===== src/rtl/id_ex_alu_issue_pkg.sv =====
// Shared ALU op codes, MIPS opcode/funct constants and the decoder output bundle
// used by the ID/EX issue stage and the ALU.
package id_ex_alu_issue_pkg;

  typedef enum logic [3:0] {
    ALU_ADD     = 4'b0000,
    ALU_AND     = 4'b0001,
    ALU_NOR     = 4'b0010,
    ALU_OR      = 4'b0011,
    ALU_SLL     = 4'b0100,
    ALU_SRL     = 4'b0101,
    ALU_SRA     = 4'b0110,
    ALU_SUB     = 4'b0111,
    ALU_XOR     = 4'b1000,
    ALU_SRAV    = 4'b1001,
    ALU_SRLV    = 4'b1010,
    ALU_SLLV    = 4'b1011,
    ALU_SLT     = 4'b1100,
    ALU_LUI     = 4'b1101,
    ALU_ILLEGAL = 4'b1111
  } alu_op_e;

  localparam logic [5:0] OP_RTYPE    = 6'h00;
  localparam logic [5:0] OP_BEQ      = 6'h04;
  localparam logic [5:0] OP_BNE      = 6'h05;
  localparam logic [5:0] OP_ADDI     = 6'h08;
  localparam logic [5:0] OP_ADDIU    = 6'h09;
  localparam logic [5:0] OP_SLTI     = 6'h0A;
  localparam logic [5:0] OP_ANDI     = 6'h0C;
  localparam logic [5:0] OP_ORI      = 6'h0D;
  localparam logic [5:0] OP_XORI     = 6'h0E;
  localparam logic [5:0] OP_LUI      = 6'h0F;
  localparam logic [5:0] OP_LOAD_LO  = 6'h20;
  localparam logic [5:0] OP_STORE_LO = 6'h28;
  localparam logic [5:0] OP_STORE_HI = 6'h2B;

  localparam logic [5:0] FN_SLL  = 6'h00;
  localparam logic [5:0] FN_SRL  = 6'h02;
  localparam logic [5:0] FN_SRA  = 6'h03;
  localparam logic [5:0] FN_SLLV = 6'h04;
  localparam logic [5:0] FN_SRLV = 6'h06;
  localparam logic [5:0] FN_SRAV = 6'h07;
  localparam logic [5:0] FN_ADD  = 6'h20;
  localparam logic [5:0] FN_ADDU = 6'h21;
  localparam logic [5:0] FN_SUB  = 6'h22;
  localparam logic [5:0] FN_SUBU = 6'h23;
  localparam logic [5:0] FN_AND  = 6'h24;
  localparam logic [5:0] FN_OR   = 6'h25;
  localparam logic [5:0] FN_XOR  = 6'h26;
  localparam logic [5:0] FN_NOR  = 6'h27;
  localparam logic [5:0] FN_SLT  = 6'h2A;

  typedef enum logic [1:0] {SEL_A_RS, SEL_A_RT, SEL_A_ZERO} a_sel_e;
  typedef enum logic [1:0] {SEL_B_RT, SEL_B_IMM, SEL_B_RS_AMT} b_sel_e;

  typedef struct packed {
    alu_op_e alu_op;
    a_sel_e  a_sel;
    b_sel_e  b_sel;
    logic    ext_sign;
    logic    reg_dst_rd;
    logic    reg_write;
    logic    illegal;
  } dec_t;

endpackage


===== src/rtl/id_ex_alu_issue_alu_control_decoder.sv =====
// Combinational opcode/funct decode into ALU op, operand selects, extend mode,
// destination choice, register-write enable and illegal flag.
module alu_control_decoder
  import id_ex_alu_issue_pkg::*;
(
  input  logic [5:0] opcode_i,
  input  logic [5:0] funct_i,
  output dec_t       dec_o
);

  always_comb begin
    dec_o = '{alu_op: ALU_ADD, a_sel: SEL_A_RS, b_sel: SEL_B_IMM, ext_sign: 1'b1,
              reg_dst_rd: 1'b0, reg_write: 1'b1, illegal: 1'b0};
    if (opcode_i == OP_RTYPE) begin
      dec_o.reg_dst_rd = 1'b1;
      dec_o.b_sel      = SEL_B_RT;
      case (funct_i)
        FN_ADD, FN_ADDU: dec_o.alu_op = ALU_ADD;
        FN_SUB, FN_SUBU: dec_o.alu_op = ALU_SUB;
        FN_AND:          dec_o.alu_op = ALU_AND;
        FN_OR:           dec_o.alu_op = ALU_OR;
        FN_XOR:          dec_o.alu_op = ALU_XOR;
        FN_NOR:          dec_o.alu_op = ALU_NOR;
        FN_SLT:          dec_o.alu_op = ALU_SLT;
        // Immediate shifts take shamt through the sign-extended imm field.
        FN_SLL, FN_SRL, FN_SRA: begin
          dec_o.a_sel = SEL_A_RT;
          dec_o.b_sel = SEL_B_IMM;
          dec_o.alu_op = (funct_i == FN_SLL) ? ALU_SLL :
                         (funct_i == FN_SRL) ? ALU_SRL : ALU_SRA;
        end
        FN_SLLV, FN_SRLV, FN_SRAV: begin
          dec_o.a_sel = SEL_A_RT;
          dec_o.b_sel = SEL_B_RS_AMT;
          dec_o.alu_op = (funct_i == FN_SLLV) ? ALU_SLLV :
                         (funct_i == FN_SRLV) ? ALU_SRLV : ALU_SRAV;
        end
        default: dec_o.illegal = 1'b1;
      endcase
    end else if (opcode_i >= OP_LOAD_LO && opcode_i <= OP_STORE_HI) begin
      dec_o.alu_op = ALU_ADD;
      if (opcode_i >= OP_STORE_LO) dec_o.reg_write = 1'b0;
    end else begin
      case (opcode_i)
        OP_ADDI, OP_ADDIU: dec_o.alu_op = ALU_ADD;
        OP_SLTI:           dec_o.alu_op = ALU_SLT;
        OP_ANDI: begin dec_o.alu_op = ALU_AND; dec_o.ext_sign = 1'b0; end
        OP_ORI:  begin dec_o.alu_op = ALU_OR;  dec_o.ext_sign = 1'b0; end
        OP_XORI: begin dec_o.alu_op = ALU_XOR; dec_o.ext_sign = 1'b0; end
        OP_LUI: begin
          dec_o.alu_op   = ALU_LUI;
          dec_o.ext_sign = 1'b0;
          dec_o.a_sel    = SEL_A_ZERO;
        end
        OP_BEQ, OP_BNE: begin
          dec_o.alu_op    = ALU_SUB;
          dec_o.b_sel     = SEL_B_RT;
          dec_o.reg_write = 1'b0;
        end
        default: dec_o.illegal = 1'b1;
      endcase
    end
    if (dec_o.illegal) begin
      dec_o.alu_op    = ALU_ILLEGAL;
      dec_o.reg_write = 1'b0;
    end
  end

endmodule


===== src/rtl/id_ex_alu_issue.sv =====
// ID/EX stage register: decodes the issued instruction, builds ALU operands and
// holds them for the EX stage with stall (hold) and flush (bubble) control.
module id_ex_alu_issue
  import id_ex_alu_issue_pkg::*;
#(
  parameter int NBITS     = 32,
  parameter int NREG_ADDR = 5
) (
  input  logic                 clk,
  input  logic                 reset,
  input  logic                 in_valid,
  input  logic [31:0]          in_instr,
  input  logic [NBITS-1:0]     in_rs_data,
  input  logic [NBITS-1:0]     in_rt_data,
  input  logic                 stall,
  input  logic                 flush,
  output logic [NBITS-1:0]     operando_A,
  output logic [NBITS-1:0]     operando_B,
  output logic [3:0]           ALU_control,
  output logic [NREG_ADDR-1:0] out_wr_reg,
  output logic                 out_reg_write,
  output logic                 out_valid,
  output logic                 out_illegal
);

  dec_t dec;
  logic [NBITS-1:0] imm_ext;
  logic [NBITS-1:0] rs_amt;
  logic [NBITS-1:0] op_a;
  logic [NBITS-1:0] op_b;
  logic [4:0]       unused_rs_field;

  logic [NBITS-1:0]     a_q, a_d, b_q, b_d;
  logic [3:0]           alu_q, alu_d;
  logic [NREG_ADDR-1:0] wr_q, wr_d;
  logic                 rw_q, rw_d, valid_q, valid_d, ill_q, ill_d;

  // Register addresses come from the register file side; rs is only consumed there.
  assign unused_rs_field = in_instr[25:21];

  alu_control_decoder u_dec (
    .opcode_i (in_instr[31:26]),
    .funct_i  (in_instr[5:0]),
    .dec_o    (dec)
  );

  assign imm_ext[15:0] = in_instr[15:0];
  generate
    for (genvar gi = 16; gi < NBITS; gi++) begin : g_ext
      assign imm_ext[gi] = dec.ext_sign & in_instr[15];
    end
  endgenerate

  assign rs_amt = {{(NBITS-5){1'b0}}, in_rs_data[4:0]};

  always_comb begin
    case (dec.a_sel)
      SEL_A_RT:   op_a = in_rt_data;
      SEL_A_ZERO: op_a = '0;
      default:    op_a = in_rs_data;
    endcase
    case (dec.b_sel)
      SEL_B_RT:     op_b = in_rt_data;
      SEL_B_RS_AMT: op_b = rs_amt;
      default:      op_b = imm_ext;
    endcase
  end

  always_comb begin
    a_d     = a_q;
    b_d     = b_q;
    alu_d   = alu_q;
    wr_d    = wr_q;
    rw_d    = rw_q;
    valid_d = valid_q;
    ill_d   = ill_q;
    // Flush beats stall; an empty issue slot loads the same bubble as a flush.
    if (flush || (!stall && !in_valid)) begin
      a_d     = '0;
      b_d     = '0;
      alu_d   = ALU_ADD;
      wr_d    = '0;
      rw_d    = 1'b0;
      valid_d = 1'b0;
      ill_d   = 1'b0;
    end else if (!stall) begin
      a_d     = op_a;
      b_d     = op_b;
      alu_d   = dec.alu_op;
      wr_d    = dec.reg_dst_rd ? NREG_ADDR'(in_instr[15:11]) : NREG_ADDR'(in_instr[20:16]);
      rw_d    = dec.reg_write;
      valid_d = 1'b1;
      ill_d   = dec.illegal;
    end
  end

  always_ff @(posedge clk) begin
    if (reset) begin
      a_q     <= '0;
      b_q     <= '0;
      alu_q   <= ALU_ADD;
      wr_q    <= '0;
      rw_q    <= 1'b0;
      valid_q <= 1'b0;
      ill_q   <= 1'b0;
    end else begin
      a_q     <= a_d;
      b_q     <= b_d;
      alu_q   <= alu_d;
      wr_q    <= wr_d;
      rw_q    <= rw_d;
      valid_q <= valid_d;
      ill_q   <= ill_d;
    end
  end

  assign operando_A    = a_q;
  assign operando_B    = b_q;
  assign ALU_control   = alu_q;
  assign out_wr_reg    = wr_q;
  assign out_reg_write = rw_q;
  assign out_valid     = valid_q;
  assign out_illegal   = ill_q;

endmodule

===== config.mk =====
export PLATFORM = asap7
export DESIGN_NAME = id_ex_alu_issue
export DESIGN_NICKNAME = d
export VERILOG_FILES = /design/src/rtl/id_ex_alu_issue_pkg.sv /design/src/rtl/id_ex_alu_issue_alu_control_decoder.sv /design/src/rtl/id_ex_alu_issue.sv
export SDC_FILE = /design/constraint.sdc
export NUM_CORES = 1
export LEC_CHECK = 0
export BUFFER_PORTS_ARGS = -buffer_cell BUFx2_ASAP7_75t_R
export CORE_MARGIN = 1
export CORE_UTILIZATION = 50
export CORNER = WC
export DETAILED_ROUTE_END_ITERATION = 10
export PLACE_DENSITY = 0.8
export SYNTH_ARGS = -nofsm -noshare
export SYNTH_HDL_FRONTEND = slang
export SYNTH_HIERARCHICAL = 1
export SYNTH_MINIMUM_KEEP_SIZE = 0
export SYNTH_SLANG_ARGS = --single-unit

===== constraint.sdc =====
# times in ps, capacitances in fF
create_clock -name clk -period 720 [get_ports clk]
set_input_delay 108 -clock clk [delete_from_list [all_inputs] [get_ports clk]]
set_output_delay 108 -clock clk [all_outputs]
set_load 0.5 [all_outputs]

After elaboration in Yosys (flattened, before gate mapping) --
Cells that the tools add are included.
Operators by class: order comparisons 3, eq/ne operators 26, muxes and demuxes 28, bitwise operators 1, reductions and logical operators 16
Operators with widths (number):
- case mux 32 bit (2 select lines) | 2
- == test 6 bit, second input constant | 9
- == test 6 x 4 -> 1 bit, second input constant | 7
- case mux 4 bit (8 select lines) | 1
- == test 6 x 3 -> 1 bit, second input constant | 5
- case mux 4 bit (6 select lines) | 1
- two-way mux 4 bit | 4
- OR reduction 15 bit | 1
- two-way mux 1 bit | 13
- == test 6 x 2 -> 1 bit, second input constant | 2
- >= comparator 6 bit, second input constant | 2
- zero test 6 bit | 2
- two-way mux 5 bit | 2
- OR reduction 9 bit | 1
- two-way mux 8 bit | 1
- less-or-equal comparator 6 bit, second input constant | 1
- two-way mux 2 bit | 3
- case mux 3 bit (2 select lines) | 1
- OR reduction 2 bit | 3
- OR reduction 3 bit | 2
- == test 2 bit, second input constant | 2
- OR reduction 4 bit | 1
- == test 2 x 1 -> 1 bit, second input constant | 1
- logical AND 1 bit | 2
- 4 further kinds | 5
Word-level totals: register bits 76, input port bits 101, output and inout bits 76, word-level logic and storage cells 81

Longest topological paths before layout --
Gate-level depths: netlist of run 1.
depth in word-level cells 7, depth in mapped cells 14, mapped depth without buffers 10

Cells and area by module --
The synthesis of run 1 kept the hierarchy.
By module, submodules not included:
- id_ex_alu_issue | times used 1, cells an instance 493, area each 59.603 µm², sequential area each 22.162 µm²
- alu_control_decoder | times used 1, cells an instance 79, area each 7.334 µm², sequential area each 0.000 µm²

Least setup slack after synthesis of run 1 --
No wires, ideal clock.
kind input port to flip-flop, start point input in_instr[31], end point register b_q[21], in the netlist operando_B[21], setup time 26.8 ps, data arrival time 594.5 ps, data required time 693.2 ps, setup slack 98.6 ps, stages 14, buffers on the path 4, cell sequence OR3x1 OR4x2 INVx5 AND3x1 BUFx6f INVx1 OAI22x1 BUFx6f AND3x1 OR2x6 BUFx12f AO21x1 OA211x2 BUFx6f
RTL lines:
- from (decl) | RTL line id_ex_alu_issue.sv:12 | input logic [31:0] in_instr,
- to (signal assigned) | RTL line id_ex_alu_issue.sv:100 | b_q <= '0;
- to (signal assigned) | RTL line id_ex_alu_issue.sv:108 | b_q <= b_d;
- to (decl) | RTL line id_ex_alu_issue.sv:33 | logic [NBITS-1:0] a_q, a_d, b_q, b_d;

==> run_summary.xml, run 1 <==
<?xml version="1.0" encoding="UTF-8"?>
<metrics>
  <group name="pwr">
    <metric name="p_int" unit="uW">151.2</metric>
    <metric name="power_frac_seq" unit="%">51.1</metric>
    <metric name="leakage" unit="uW">0.9574</metric>
    <metric name="switching_power_of_the_nets" unit="uW">50.93</metric>
    <metric name="total_power_divided_by_cell_area" unit="mW/mm^2">2747</metric>
    <metric name="worst_ir_drop_vdd" unit="uV">1054</metric>
    <metric name="power_frac_comb" unit="%">19.2</metric>
    <metric name="clock_power_share" unit="%">29.6</metric>
    <metric name="netSwitchingFraction" unit="%">25.08</metric>
  </group>
  <group name="clocking">
    <metric name="clk_transition_reported_paths" unit="ps">32</metric>
    <metric name="quantity_of_hold_fixing_buffers_added_after_cts" unit="">0</metric>
    <metric name="post_cts_resized" unit="">0</metric>
    <metric name="cts_tree" unit="">built</metric>
    <metric name="ctsLongestPathBuffers" unit="">2</metric>
    <metric name="numCtsBuffers" unit="">9</metric>
    <metric name="clock_tree.root_cell" unit="">BUFx4_ASAP7_75t_R</metric>
    <metric name="cts.sink_count" unit="">76</metric>
    <metric name="clk_latency" unit="ps">92</metric>
    <metric name="cts_setup_buffers" unit="">0</metric>
    <metric name="count_of_h_tree_levels_built_during_cts" unit="">3</metric>
  </group>
  <group name="floorplanning">
    <metric name="placeableCoreArea" unit="um^2">130.4</metric>
    <metric name="io_pins" unit="">177</metric>
    <metric name="initial_utilization" unit="%">51.32</metric>
    <metric name="die-height" unit="um">13.57</metric>
    <metric name="chipWidth" unit="um">13.57</metric>
    <metric name="design.die.area" unit="um^2">184.1</metric>
    <metric name="std_cell_rows" unit="">42</metric>
  </group>
  <group name="final_layout">
    <metric name="post-route-cell-area" unit="um^2">73.92</metric>
    <metric name="fraction_of_final_layout_cells_with_drive_strength_greater_than_1" unit="%">51.63</metric>
    <metric name="flow.area_growth_from_synthesis" unit="%">10.43</metric>
    <metric name="insertedDiodeCount" unit="">0</metric>
    <metric name="numnets_final" unit="">743</metric>
  </group>
  <group name="sta">
    <metric name="finalSetupViolCount" unit="">0</metric>
    <metric name="achievable-frequency" unit="GHz">1.714</metric>
    <metric name="timing_hold_violations_final" unit="">0</metric>
    <metric name="max_slew.worst_pin.slew" unit="ps">229.2</metric>
    <metric name="fin_crit" unit="ps">583.5</metric>
    <metric name="tns" unit="ps">0</metric>
    <metric name="slew_viols_final" unit="">0</metric>
    <metric name="max-slew-margin-rel" unit="%">28.38</metric>
    <metric name="grt_setup_unrepaired" unit="">no</metric>
    <metric name="min_period_over_period" unit="%">81.04</metric>
    <metric name="timing.clock.skew" unit="ps">0</metric>
  </group>
  <group name="drt">
    <metric name="wl_per_cell" unit="um">2.195</metric>
    <metric name="routed_via_density" unit="">7.454</metric>
    <metric name="m2Wirelength" unit="um">547</metric>
    <metric name="drc_errors" unit="">0</metric>
    <metric name="drt_iter0_drc" unit="">190</metric>
    <metric name="via_count" unit="">5434</metric>
    <metric name="drtPass1Iterations" unit="">4</metric>
    <metric name="ant_nets" unit="">0</metric>
    <metric name="m3_layer_wire_length_in_the_routed_design" unit="um">698</metric>
    <metric name="m4WireLength" unit="um">211</metric>
    <metric name="drt-total-wl" unit="um">1600</metric>
  </group>
  <group name="synthesis">
    <metric name="post_synth.cell_area_avg" unit="um^2">0.1170</metric>
    <metric name="synth.cell_area" unit="um^2">66.94</metric>
    <metric name="synth_nets" unit="">673</metric>
    <metric name="dominantRegCellSynth" unit="">DFFHQNx1_ASAP7_75t_R</metric>
    <metric name="seq_area_frac_synth" unit="%">33.11</metric>
    <metric name="asyncSetResetFlopFracSynth" unit="%">0</metric>
    <metric name="synth_cell_type_count" unit="">32</metric>
    <metric name="synth_cells" unit="">572</metric>
    <metric name="synth_top_cells_by_area" unit="">DFFHQNx1_ASAP7_75t_R (33%), OA211x2_ASAP7_75t_R (13%), BUFx2_ASAP7_75t_R (10%)</metric>
    <metric name="synth_register_bits" unit="">76</metric>
    <metric name="synth_largest_area_cell" unit="">DFFHQNx1_ASAP7_75t_R</metric>
    <metric name="ys_warn_count" unit="">33</metric>
    <metric name="synth_largest_type_area_fraction" unit="%">33.11</metric>
  </group>
  <group name="placed_design">
    <metric name="placed_standard_cell_area" unit="um^2">72.42</metric>
    <metric name="gp_congestion" unit="">0.5754</metric>
    <metric name="io_buffer_count" unit="">171</metric>
    <metric name="dp.final_hpwl" unit="um">1170</metric>
  </group>
  <group name="setup_path">
    <metric name="critical_path_at" unit="ps">667</metric>
    <metric name="worst-setup-path-type" unit="">in -&gt; reg</metric>
    <metric name="path_max_fanout" unit="">27</metric>
    <metric name="critical_path.endpoint_type" unit="">flop</metric>
    <metric name="critical_path_required" unit="ps">804</metric>
    <metric name="critPathLaunchType" unit="">input port</metric>
  </group>
  <group name="global_route">
    <metric name="grt_start_max_net_pins" unit="">47</metric>
    <metric name="grt_pass1_vias" unit="">5049</metric>
    <metric name="grt_overflow" unit="">0</metric>
    <metric name="globalRouteTotalUtil" unit="%">10.40</metric>
    <metric name="wire_length_of_the_first_global_routing_pass" unit="um">2421</metric>
  </group>
  <group name="flow_run">
    <metric name="maxCapViolations" unit="">0</metric>
  </group>
  <group name="min_path">
    <metric name="hold_path.class" unit="">in -&gt; reg</metric>
  </group>
  <group name="run_status">
    <metric name="run_status" unit="">complete, no violations</metric>
  </group>
</metrics>
## cells by family (layout without fill, tap and decap cells)
group / Yosys count / after routing / synth area share (%)
adders and majority gates: 1 / 1 / 0.1960
DFF: 76 / 76 / 33.11
xor gates and xnor gates: 3 / 3 / 0.7188
and+or+nand+nor: 94 / 94 / 12.94
buffers and inverters: 213 / 286 / 21.22
AOI/OAI and AO/OA: 185 / 185 / 31.82
## through the flow
step / setup slack, ps / util, % / hold slack [ps] / std cells / total power [uW]
after global routing: 121.6 / 56.67 / 75.09 / 729 / 209.1
after floorplan: 98.60 / - / 91.67 / 572 / 137.3
after global placement: 50.23 / 55.52 / 95.54 / 715 / 146.1
after detailed placement: 46.13 / 55.52 / 95.31 / 715 / 146.5
final: 136.5 / 56.67 / 81.05 / 729 / 203.1
after CTS: 141.9 / 56.67 / 78.28 / 729 / 203.5
## cell usage after synthesis (2+ instances only)
| library cell | n |
|---|---|
| AND4x1_ASAP7_75t_R | 4 |
| AOI21x1_ASAP7_75t_R | 2 |
| BUFx3_ASAP7_75t_R | 7 |
| NAND2x1_ASAP7_75t_R | 10 |
| AO221x1_ASAP7_75t_R | 44 |
| AND2x2_ASAP7_75t_R | 33 |
| OA21x2_ASAP7_75t_R | 11 |
| AO21x1_ASAP7_75t_R | 50 |
| OR3x1_ASAP7_75t_R | 12 |
| AND3x1_ASAP7_75t_R | 8 |
| OR2x2_ASAP7_75t_R | 11 |
| OR4x2_ASAP7_75t_R | 2 |
| BUFx2_ASAP7_75t_R | 95 |
| DFFHQNx1_ASAP7_75t_R | 76 |
| BUFx6f_ASAP7_75t_R | 15 |
| OA211x2_ASAP7_75t_R | 75 |
| INVx1_ASAP7_75t_R | 94 |
| XOR2x2_ASAP7_75t_R | 2 |
| NOR2x1_ASAP7_75t_R | 8 |
## path summary, 6_finish.rpt
kind / depth (start not counted) / startpoint / endpoint / slack, ps
max: 10 / in_instr[27] / operando_B[15] / 137
min: 2 / in_instr[3] / operando_B[3] / 81
max reg2reg: 3 / operando_B[2] / operando_B[2] / 525
min reg2reg: 2 / operando_B[4] / operando_B[4] / 95
## critical path: stages
cell and delay, ps:
BUFx2_ASAP7_75t_R 36, OR3x1_ASAP7_75t_R 50, OR4x2_ASAP7_75t_R 89, INVx5_ASAP7_75t_R 29, AND3x1_ASAP7_75t_R 70, INVx1_ASAP7_75t_R 29
OAI22x1_ASAP7_75t_R 46, NOR2x2_ASAP7_75t_R 83, AO221x1_ASAP7_75t_R 65, OA211x2_ASAP7_75t_R 56
## power by group through the flow
stage	sequential, uW	combinational [uW]	clock, uW
5_1_grt	104	41.0	64.2
4_1_cts	104	39.0	60.6
2_1_floorplan	108	29.7	0
3_5_place_dp	108	38.8	0
3_3_place_gp	108	38.4	0
6_report	104	39.1	60.2
## layout make-up
class,instances,area (um^2)
clock buffer,13,1.429
multi-input combinational,283,30.57
inverter,95,4.243
timing repair buffer,177,12.99
tap,84,2.449
clock inverter,1,0.07290
sequential,76,22.16
fill,715,56.51
## layout by cell type, fill, tap and decap left out, types with 4 or more instances in the layout
cell                  count
OA211x2_ASAP7_75t_R      75
AND2x2_ASAP7_75t_R       33
NOR2x1_ASAP7_75t_R        8
AND4x1_ASAP7_75t_R        4
DFFHQNx1_ASAP7_75t_R     76
AO221x1_ASAP7_75t_R      44
INVx1_ASAP7_75t_R        93
BUFx4_ASAP7_75t_R         9
AO21x1_ASAP7_75t_R       50
BUFx2_ASAP7_75t_R       176
AND3x1_ASAP7_75t_R        8
OR3x1_ASAP7_75t_R        12
NAND2x1_ASAP7_75t_R      10
OA21x2_ASAP7_75t_R       11
OR2x2_ASAP7_75t_R        11
## layer usage
layer	track usage, %	vias to the layer above	share of wire (%)
M5	5.926	0	8.9
M7	0	-	0
M6	0	0	0
M2	22.89	2769	34
M3	19.39	501	44
M4	3.120	129	13
M1	-	2035	-
No activity file was read; power rests on OpenSTA's default activity.
==> run 2, diff against run 1 <==
Clock period 720 ps to 600 ps, I/O delays scaled along.
==> run 2 against run 1 <==
Non-clock buffer count is 6 higher. Critical path depth did not move. Combinational power grew 21%. Hold slack got worse by 16 ps. Sequential cell count did not move. Cell count up 0.82%.
==> run_summary.xml, run 2 (synthesis results as in run 1) <==
<?xml version="1.0" encoding="UTF-8"?>
<metrics>
  <group name="run_status">
    <metric name="run_status" unit="">complete, no violations</metric>
  </group>
  <group name="sta">
    <metric name="min_period_over_period" unit="%">85.08</metric>
    <metric name="timing_hold_violations_final" unit="">0</metric>
    <metric name="achievable-frequency" unit="GHz">1.959</metric>
    <metric name="timing.clock.skew" unit="ps">0</metric>
    <metric name="grt_setup_unrepaired" unit="">no</metric>
    <metric name="max_slew.worst_pin.slew" unit="ps">202.8</metric>
    <metric name="finalSetupViolCount" unit="">0</metric>
    <metric name="fin_crit" unit="ps">510.5</metric>
    <metric name="slew_viols_final" unit="">0</metric>
    <metric name="max-slew-margin-rel" unit="%">36.63</metric>
    <metric name="finalWorstSetupSlack" unit="ps">89.50</metric>
    <metric name="fin_worst_hold_slack" unit="ps">65.15</metric>
  </group>
  <group name="clocking">
    <metric name="cts.sink_count" unit="">76</metric>
    <metric name="clk_latency" unit="ps">90</metric>
    <metric name="clk_transition_reported_paths" unit="ps">33</metric>
    <metric name="post_cts_resized" unit="">0</metric>
    <metric name="clock_tree.root_cell" unit="">BUFx4_ASAP7_75t_R</metric>
    <metric name="numCtsBuffers" unit="">9</metric>
    <metric name="ctsLongestPathBuffers" unit="">2</metric>
    <metric name="cts_tree" unit="">built</metric>
    <metric name="quantity_of_hold_fixing_buffers_added_after_cts" unit="">0</metric>
    <metric name="cts_setup_buffers" unit="">0</metric>
    <metric name="count_of_h_tree_levels_built_during_cts" unit="">3</metric>
  </group>
  <group name="setup_path">
    <metric name="critPathLaunch" unit="">in_instr[30]</metric>
    <metric name="path_cells" unit="">BUFx2 -&gt; OR3x1 -&gt; OR4x2 -&gt; INVx5 -&gt; AND3x1 -&gt; INVx1 -&gt; OAI22x1 -&gt; NOR2x2 -&gt; AO221x1 -&gt; OA211x2</metric>
    <metric name="critical_path_required" unit="ps">683</metric>
    <metric name="worst-setup-path-type" unit="">in -&gt; reg</metric>
    <metric name="critical_path_at" unit="ps">593</metric>
    <metric name="critical_path.endpoint_type" unit="">flop</metric>
    <metric name="path_max_fanout" unit="">27</metric>
    <metric name="timing.reg2reg.worst_path_depth" unit="">3</metric>
    <metric name="regToRegStartpoint" unit="">operando_B[3]</metric>
    <metric name="cpMaxStageDelayCell" unit="">NOR2x2_ASAP7_75t_R</metric>
    <metric name="cp_slowest_stage_delay" unit="ps">85</metric>
    <metric name="critPathLaunchType" unit="">input port</metric>
  </group>
  <group name="final_layout">
    <metric name="num-fill-cells" unit="">728</metric>
    <metric name="final_core_utilization" unit="%">57.10</metric>
    <metric name="insertedDiodeCount" unit="">0</metric>
    <metric name="fraction_of_final_layout_cells_with_drive_strength_greater_than_1" unit="%">52.07</metric>
    <metric name="flow.area_growth_from_synthesis" unit="%">11.26</metric>
    <metric name="final_common_cell" unit="">BUFx2_ASAP7_75t_R</metric>
    <metric name="post-route-cell-area" unit="um^2">74.47</metric>
    <metric name="layout_common_cells" unit="">BUFx2_ASAP7_75t_R (180), INVx1_ASAP7_75t_R (93), DFFHQNx1_ASAP7_75t_R (76)</metric>
    <metric name="numnets_final" unit="">749</metric>
  </group>
  <group name="drt">
    <metric name="wl_per_cell" unit="um">2.181</metric>
    <metric name="via_count" unit="">5487</metric>
    <metric name="routed_via_density" unit="">7.465</metric>
    <metric name="ant_nets" unit="">0</metric>
    <metric name="m2Wirelength" unit="um">565</metric>
    <metric name="drt-total-wl" unit="um">1603</metric>
    <metric name="m4WireLength" unit="um">196</metric>
    <metric name="drtPass1Iterations" unit="">4</metric>
    <metric name="m3_layer_wire_length_in_the_routed_design" unit="um">707</metric>
    <metric name="drc_errors" unit="">0</metric>
    <metric name="drt_iter0_drc" unit="">143</metric>
  </group>
  <group name="floorplanning">
    <metric name="chipWidth" unit="um">13.57</metric>
    <metric name="io_pins" unit="">177</metric>
    <metric name="std_cell_rows" unit="">42</metric>
    <metric name="die-height" unit="um">13.57</metric>
    <metric name="placeableCoreArea" unit="um^2">130.4</metric>
    <metric name="design.die.area" unit="um^2">184.1</metric>
    <metric name="initial_utilization" unit="%">51.32</metric>
  </group>
  <group name="global_route">
    <metric name="grt_pass1_vias" unit="">5152</metric>
    <metric name="globalRouteTotalUtil" unit="%">10.37</metric>
    <metric name="wire_length_of_the_first_global_routing_pass" unit="um">2434</metric>
    <metric name="grt_overflow" unit="">0</metric>
    <metric name="grt_start_max_net_pins" unit="">55</metric>
  </group>
  <group name="pwr">
    <metric name="worst_ir_drop_vdd" unit="uV">1041</metric>
    <metric name="total_power_divided_by_cell_area" unit="mW/mm^2">3289</metric>
    <metric name="leakage" unit="uW">0.9734</metric>
  </group>
  <group name="min_path">
    <metric name="timing.hold.worst_path_depth" unit="">2</metric>
    <metric name="hold_path.class" unit="">in -&gt; reg</metric>
    <metric name="min-delay-start" unit="">in_instr[3]</metric>
  </group>
  <group name="placed_design">
    <metric name="pre_cts_setup_slack" unit="ps">-1.024</metric>
    <metric name="dp.final_hpwl" unit="um">1190</metric>
    <metric name="gp_congestion" unit="">0.5667</metric>
    <metric name="placed_standard_cell_area" unit="um^2">72.93</metric>
    <metric name="io_buffer_count" unit="">171</metric>
  </group>
  <group name="flow_run">
    <metric name="maxCapViolations" unit="">0</metric>
  </group>
</metrics>
==> run 2: path summary, 6_finish.rpt <==
path	endpoint	slack, ps
worst min register to register	operando_B[4]	99
worst max-delay path	operando_B[15]	90
worst min-delay path	operando_B[3]	65
worst max register to register	operando_B[3]	403
==> run 2: cell type report <==
| cell class | instances | area, um^2 | area share, % |
|---|---|---|---|
| inverter | 95 | 4.243 | 5.697 |
| clock inverter | 1 | 0.07290 | 0.09789 |
| multi-input combinational | 283 | 30.57 | 41.05 |
| timing repair buffer | 183 | 13.50 | 18.13 |
| clock buffer | 13 | 1.473 | 1.977 |
| tap | 84 | 2.449 | 3.289 |
| sequential | 76 | 22.16 | 29.76 |
==> run 2: metal layers <==
layer  up-vias  global-route usage (%)  share of wire [%]
M4         140                   2.747                 12
M5           2                   6.040                8.3
M1        2047                       -                  -
M6           0                       0                  0
M3         496                   18.97                 44
M2        2802                   23.45                 35
M7           -                       0                  0
==> run 2: worst max-delay path: cells and delay by family <==
family	cells	cell delay [ps]
AOI/OAI and AO/OA	3	166
and+or+nand+nor	4	265
buffers and inverters	3	69
==> run 2: metrics by stage <==
stage	TNS, ps	total power [uW]	std cells
final	0	244.9	735
after global routing	0	251.2	735
after CTS	0	245.3	735
after detailed placement	-1.442	176.1	721
after global placement	0	175.3	721
after floorplan	0	164.5	572
==> run 2: report_power, final <==
part / internal [uW] / switching [uW] / total, uW
Clock: 35.1 / 37.9 / 73.0
Sequential: 123 / 1.30 / 125
Combinational: 25.5 / 21.1 / 47.3
Total: 184 / 60.3 / 245
==> run 3, diff against run 2 <==
Settings changed: SKIP_CTS_REPAIR_TIMING set to 1.
Clock period 600 ps to 540 ps, I/O delays scaled along.
==> run 3 against run 2 <==
Via count increased by 0.78%. Non-clock buffer count rose by 19. Sequential power is 10% higher. Power rose by 16%. Clock skew is the same.
==> run_summary.xml, run 3 (synthesis results as in run 1) <==
<?xml version="1.0" encoding="UTF-8"?>
<metrics>
  <group name="setup_path">
    <metric name="r2r_setup_slack" unit="ps">343</metric>
    <metric name="critical_path_required" unit="ps">623</metric>
    <metric name="critical_path_at" unit="ps">558</metric>
    <metric name="worst-setup-path-type" unit="">in -&gt; reg</metric>
    <metric name="critical_path.endpoint_type" unit="">flop</metric>
    <metric name="path_max_fanout" unit="">7</metric>
    <metric name="critPathLaunchType" unit="">input port</metric>
    <metric name="crit-reg2reg-capture" unit="">operando_B[1]</metric>
    <metric name="regToRegStartpoint" unit="">operando_B[1]</metric>
    <metric name="timing.reg2reg.worst_path_depth" unit="">3</metric>
  </group>
  <group name="final_layout">
    <metric name="num-fill-cells" unit="">691</metric>
    <metric name="flow.area_growth_from_synthesis" unit="%">14.27</metric>
    <metric name="numnets_final" unit="">768</metric>
    <metric name="layout_common_cells" unit="">BUFx2_ASAP7_75t_R (192), INVx1_ASAP7_75t_R (91), DFFHQNx1_ASAP7_75t_R (76)</metric>
    <metric name="insertedDiodeCount" unit="">0</metric>
    <metric name="final_common_cell" unit="">BUFx2_ASAP7_75t_R</metric>
    <metric name="fraction_of_final_layout_cells_with_drive_strength_greater_than_1" unit="%">53.66</metric>
  </group>
  <group name="global_route">
    <metric name="use_m3" unit="%">19.36</metric>
    <metric name="grt_use_m4" unit="%">3.296</metric>
    <metric name="wire_length_of_the_first_global_routing_pass" unit="um">2407</metric>
    <metric name="grt_most_used_layer" unit="">M2</metric>
    <metric name="globalRouteTotalUtil" unit="%">10.25</metric>
    <metric name="grt_overflow" unit="">0</metric>
    <metric name="grt_util_m2" unit="%">22.40</metric>
    <metric name="grt_pass1_vias" unit="">5104</metric>
    <metric name="grt_start_max_net_pins" unit="">42</metric>
  </group>
  <group name="sta">
    <metric name="achievable-frequency" unit="GHz">2.109</metric>
    <metric name="finalSetupViolCount" unit="">0</metric>
    <metric name="grt_setup_unrepaired" unit="">no</metric>
    <metric name="min_period_over_period" unit="%">87.81</metric>
    <metric name="max-slew-margin-rel" unit="%">50.72</metric>
    <metric name="slew_viols_final" unit="">0</metric>
    <metric name="tns" unit="ps">0</metric>
    <metric name="finalWorstSetupSlack" unit="ps">65.85</metric>
    <metric name="timing.clock.skew" unit="ps">0</metric>
    <metric name="fin_worst_hold_slack" unit="ps">54.55</metric>
    <metric name="fin_crit" unit="ps">474.2</metric>
    <metric name="max_slew.worst_pin.slew" unit="ps">157.7</metric>
    <metric name="timing_hold_violations_final" unit="">0</metric>
  </group>
  <group name="clocking">
    <metric name="ctsLongestPathBuffers" unit="">2</metric>
    <metric name="clock_tree.root_cell" unit="">BUFx4_ASAP7_75t_R</metric>
    <metric name="count_of_h_tree_levels_built_during_cts" unit="">3</metric>
    <metric name="cts_tree" unit="">built</metric>
    <metric name="numCtsBuffers" unit="">9</metric>
    <metric name="cts.sink_count" unit="">76</metric>
    <metric name="clk_transition_reported_paths" unit="ps">33</metric>
    <metric name="clk_latency" unit="ps">89</metric>
  </group>
  <group name="run_status">
    <metric name="run_status" unit="">complete, no violations</metric>
  </group>
  <group name="pwr">
    <metric name="power_frac_comb" unit="%">18.9</metric>
    <metric name="p_total" unit="uW">283.5</metric>
    <metric name="clock_power_share" unit="%">32.3</metric>
    <metric name="leakage" unit="uW">1.029</metric>
    <metric name="power_frac_seq" unit="%">48.8</metric>
    <metric name="total_power_divided_by_cell_area" unit="mW/mm^2">3707</metric>
    <metric name="netSwitchingFraction" unit="%">23.72</metric>
    <metric name="switching_power_of_the_nets" unit="uW">67.26</metric>
    <metric name="p_int" unit="uW">215.2</metric>
    <metric name="worst_ir_drop_vdd" unit="uV">1829</metric>
  </group>
  <group name="min_path">
    <metric name="worstHoldEndpoint" unit="">operando_B[3]</metric>
    <metric name="hold_path.class" unit="">in -&gt; reg</metric>
    <metric name="min-delay-start" unit="">in_instr[3]</metric>
    <metric name="timing.hold.worst_path_depth" unit="">2</metric>
  </group>
  <group name="floorplanning">
    <metric name="die-height" unit="um">13.57</metric>
    <metric name="std_cell_rows" unit="">42</metric>
    <metric name="design.die.area" unit="um^2">184.1</metric>
    <metric name="initial_utilization" unit="%">51.32</metric>
    <metric name="io_pins" unit="">177</metric>
    <metric name="chipWidth" unit="um">13.57</metric>
    <metric name="placeableCoreArea" unit="um^2">130.4</metric>
  </group>
  <group name="placed_design">
    <metric name="gp_congestion" unit="">0.5908</metric>
    <metric name="pre_cts_setup_slack" unit="ps">-26.58</metric>
    <metric name="dp.final_hpwl" unit="um">1209</metric>
    <metric name="io_buffer_count" unit="">171</metric>
  </group>
  <group name="drt">
    <metric name="drtPass1Iterations" unit="">4</metric>
    <metric name="via_count" unit="">5530</metric>
    <metric name="drt_iter0_drc" unit="">237</metric>
    <metric name="routed_via_density" unit="">7.344</metric>
    <metric name="ant_nets" unit="">0</metric>
    <metric name="wl_per_cell" unit="um">2.110</metric>
    <metric name="drc_errors" unit="">0</metric>
    <metric name="drt-total-wl" unit="um">1589</metric>
  </group>
  <group name="flow_run">
    <metric name="maxCapViolations" unit="">0</metric>
  </group>
</metrics>
-- run 3: layout make-up --
class | count | area [um^2] | area share, %
inverter | 95 | 4.287 | 5.604
clock buffer | 13 | 1.793 | 2.345
timing repair buffer | 202 | 15.22 | 19.90
sequential | 76 | 22.16 | 28.97
multi-input combinational | 283 | 30.57 | 39.97
tap | 84 | 2.449 | 3.202
-- run 3: per-stage QoR --
step / util, % / area, um^2 / instances
2_1_floorplan: - / 66.98 / 572
3_3_place_gp: 57.27 / 74.69 / 740
3_5_place_dp: 57.27 / 74.69 / 740
4_1_cts: 58.64 / 76.49 / 753
5_1_grt: 58.64 / 76.49 / 753
6_report: 58.64 / 76.49 / 753
-- run 3: worst max path at each step --
| stage | start | to | slack, ps | cells after the start |
|---|---|---|---|---|
| after global placement | in_instr[31] | operando_B[7] | -22 | 10 |
| after floorplan | in_instr[31] | operando_B[21] | -46 | 14 |
| after CTS | in_instr[31] | operando_B[9] | 67 | 11 |
| final | in_instr[31] | operando_B[9] | 66 | 11 |
| after global routing | in_instr[31] | operando_B[6] | 58 | 11 |
| after detailed placement | in_instr[31] | operando_B[9] | -27 | 10 |
-- run 3: power by group through the flow --
stage,sequential (uW),combinational (uW),clock [uW]
after floorplan,143,39.4,0
after global placement,143,52.6,0
after detailed placement,143,53.2,0
after CTS,138,53.4,92.4
after global routing,138,56.3,96.0
final,138,53.5,91.6
-- run 3: metal layers --
metal  wire length [um]  vias to the layer above  share of wire [%]
M4                  200                      127                 13
M6                    0                        0                  0
M2                  547                     2824                 34
M5                  134                        2                8.4
M1                    -                     2084                  -
M3                  707                      493                 44
M7                    0                        -                  0
-- run 3: critical path, stage by stage --
cell and delay, ps:
BUFx2_ASAP7_75t_R 26, OR3x1_ASAP7_75t_R 49, OR4x2_ASAP7_75t_R 80, INVx5_ASAP7_75t_R 14
AND3x1_ASAP7_75t_R 56, BUFx6f_ASAP7_75t_R 41, AND2x4_ASAP7_75t_R 38, NOR2x2_ASAP7_75t_R 28
BUFx6f_ASAP7_75t_R 40, AO221x1_ASAP7_75t_R 44, OA211x2_ASAP7_75t_R 58
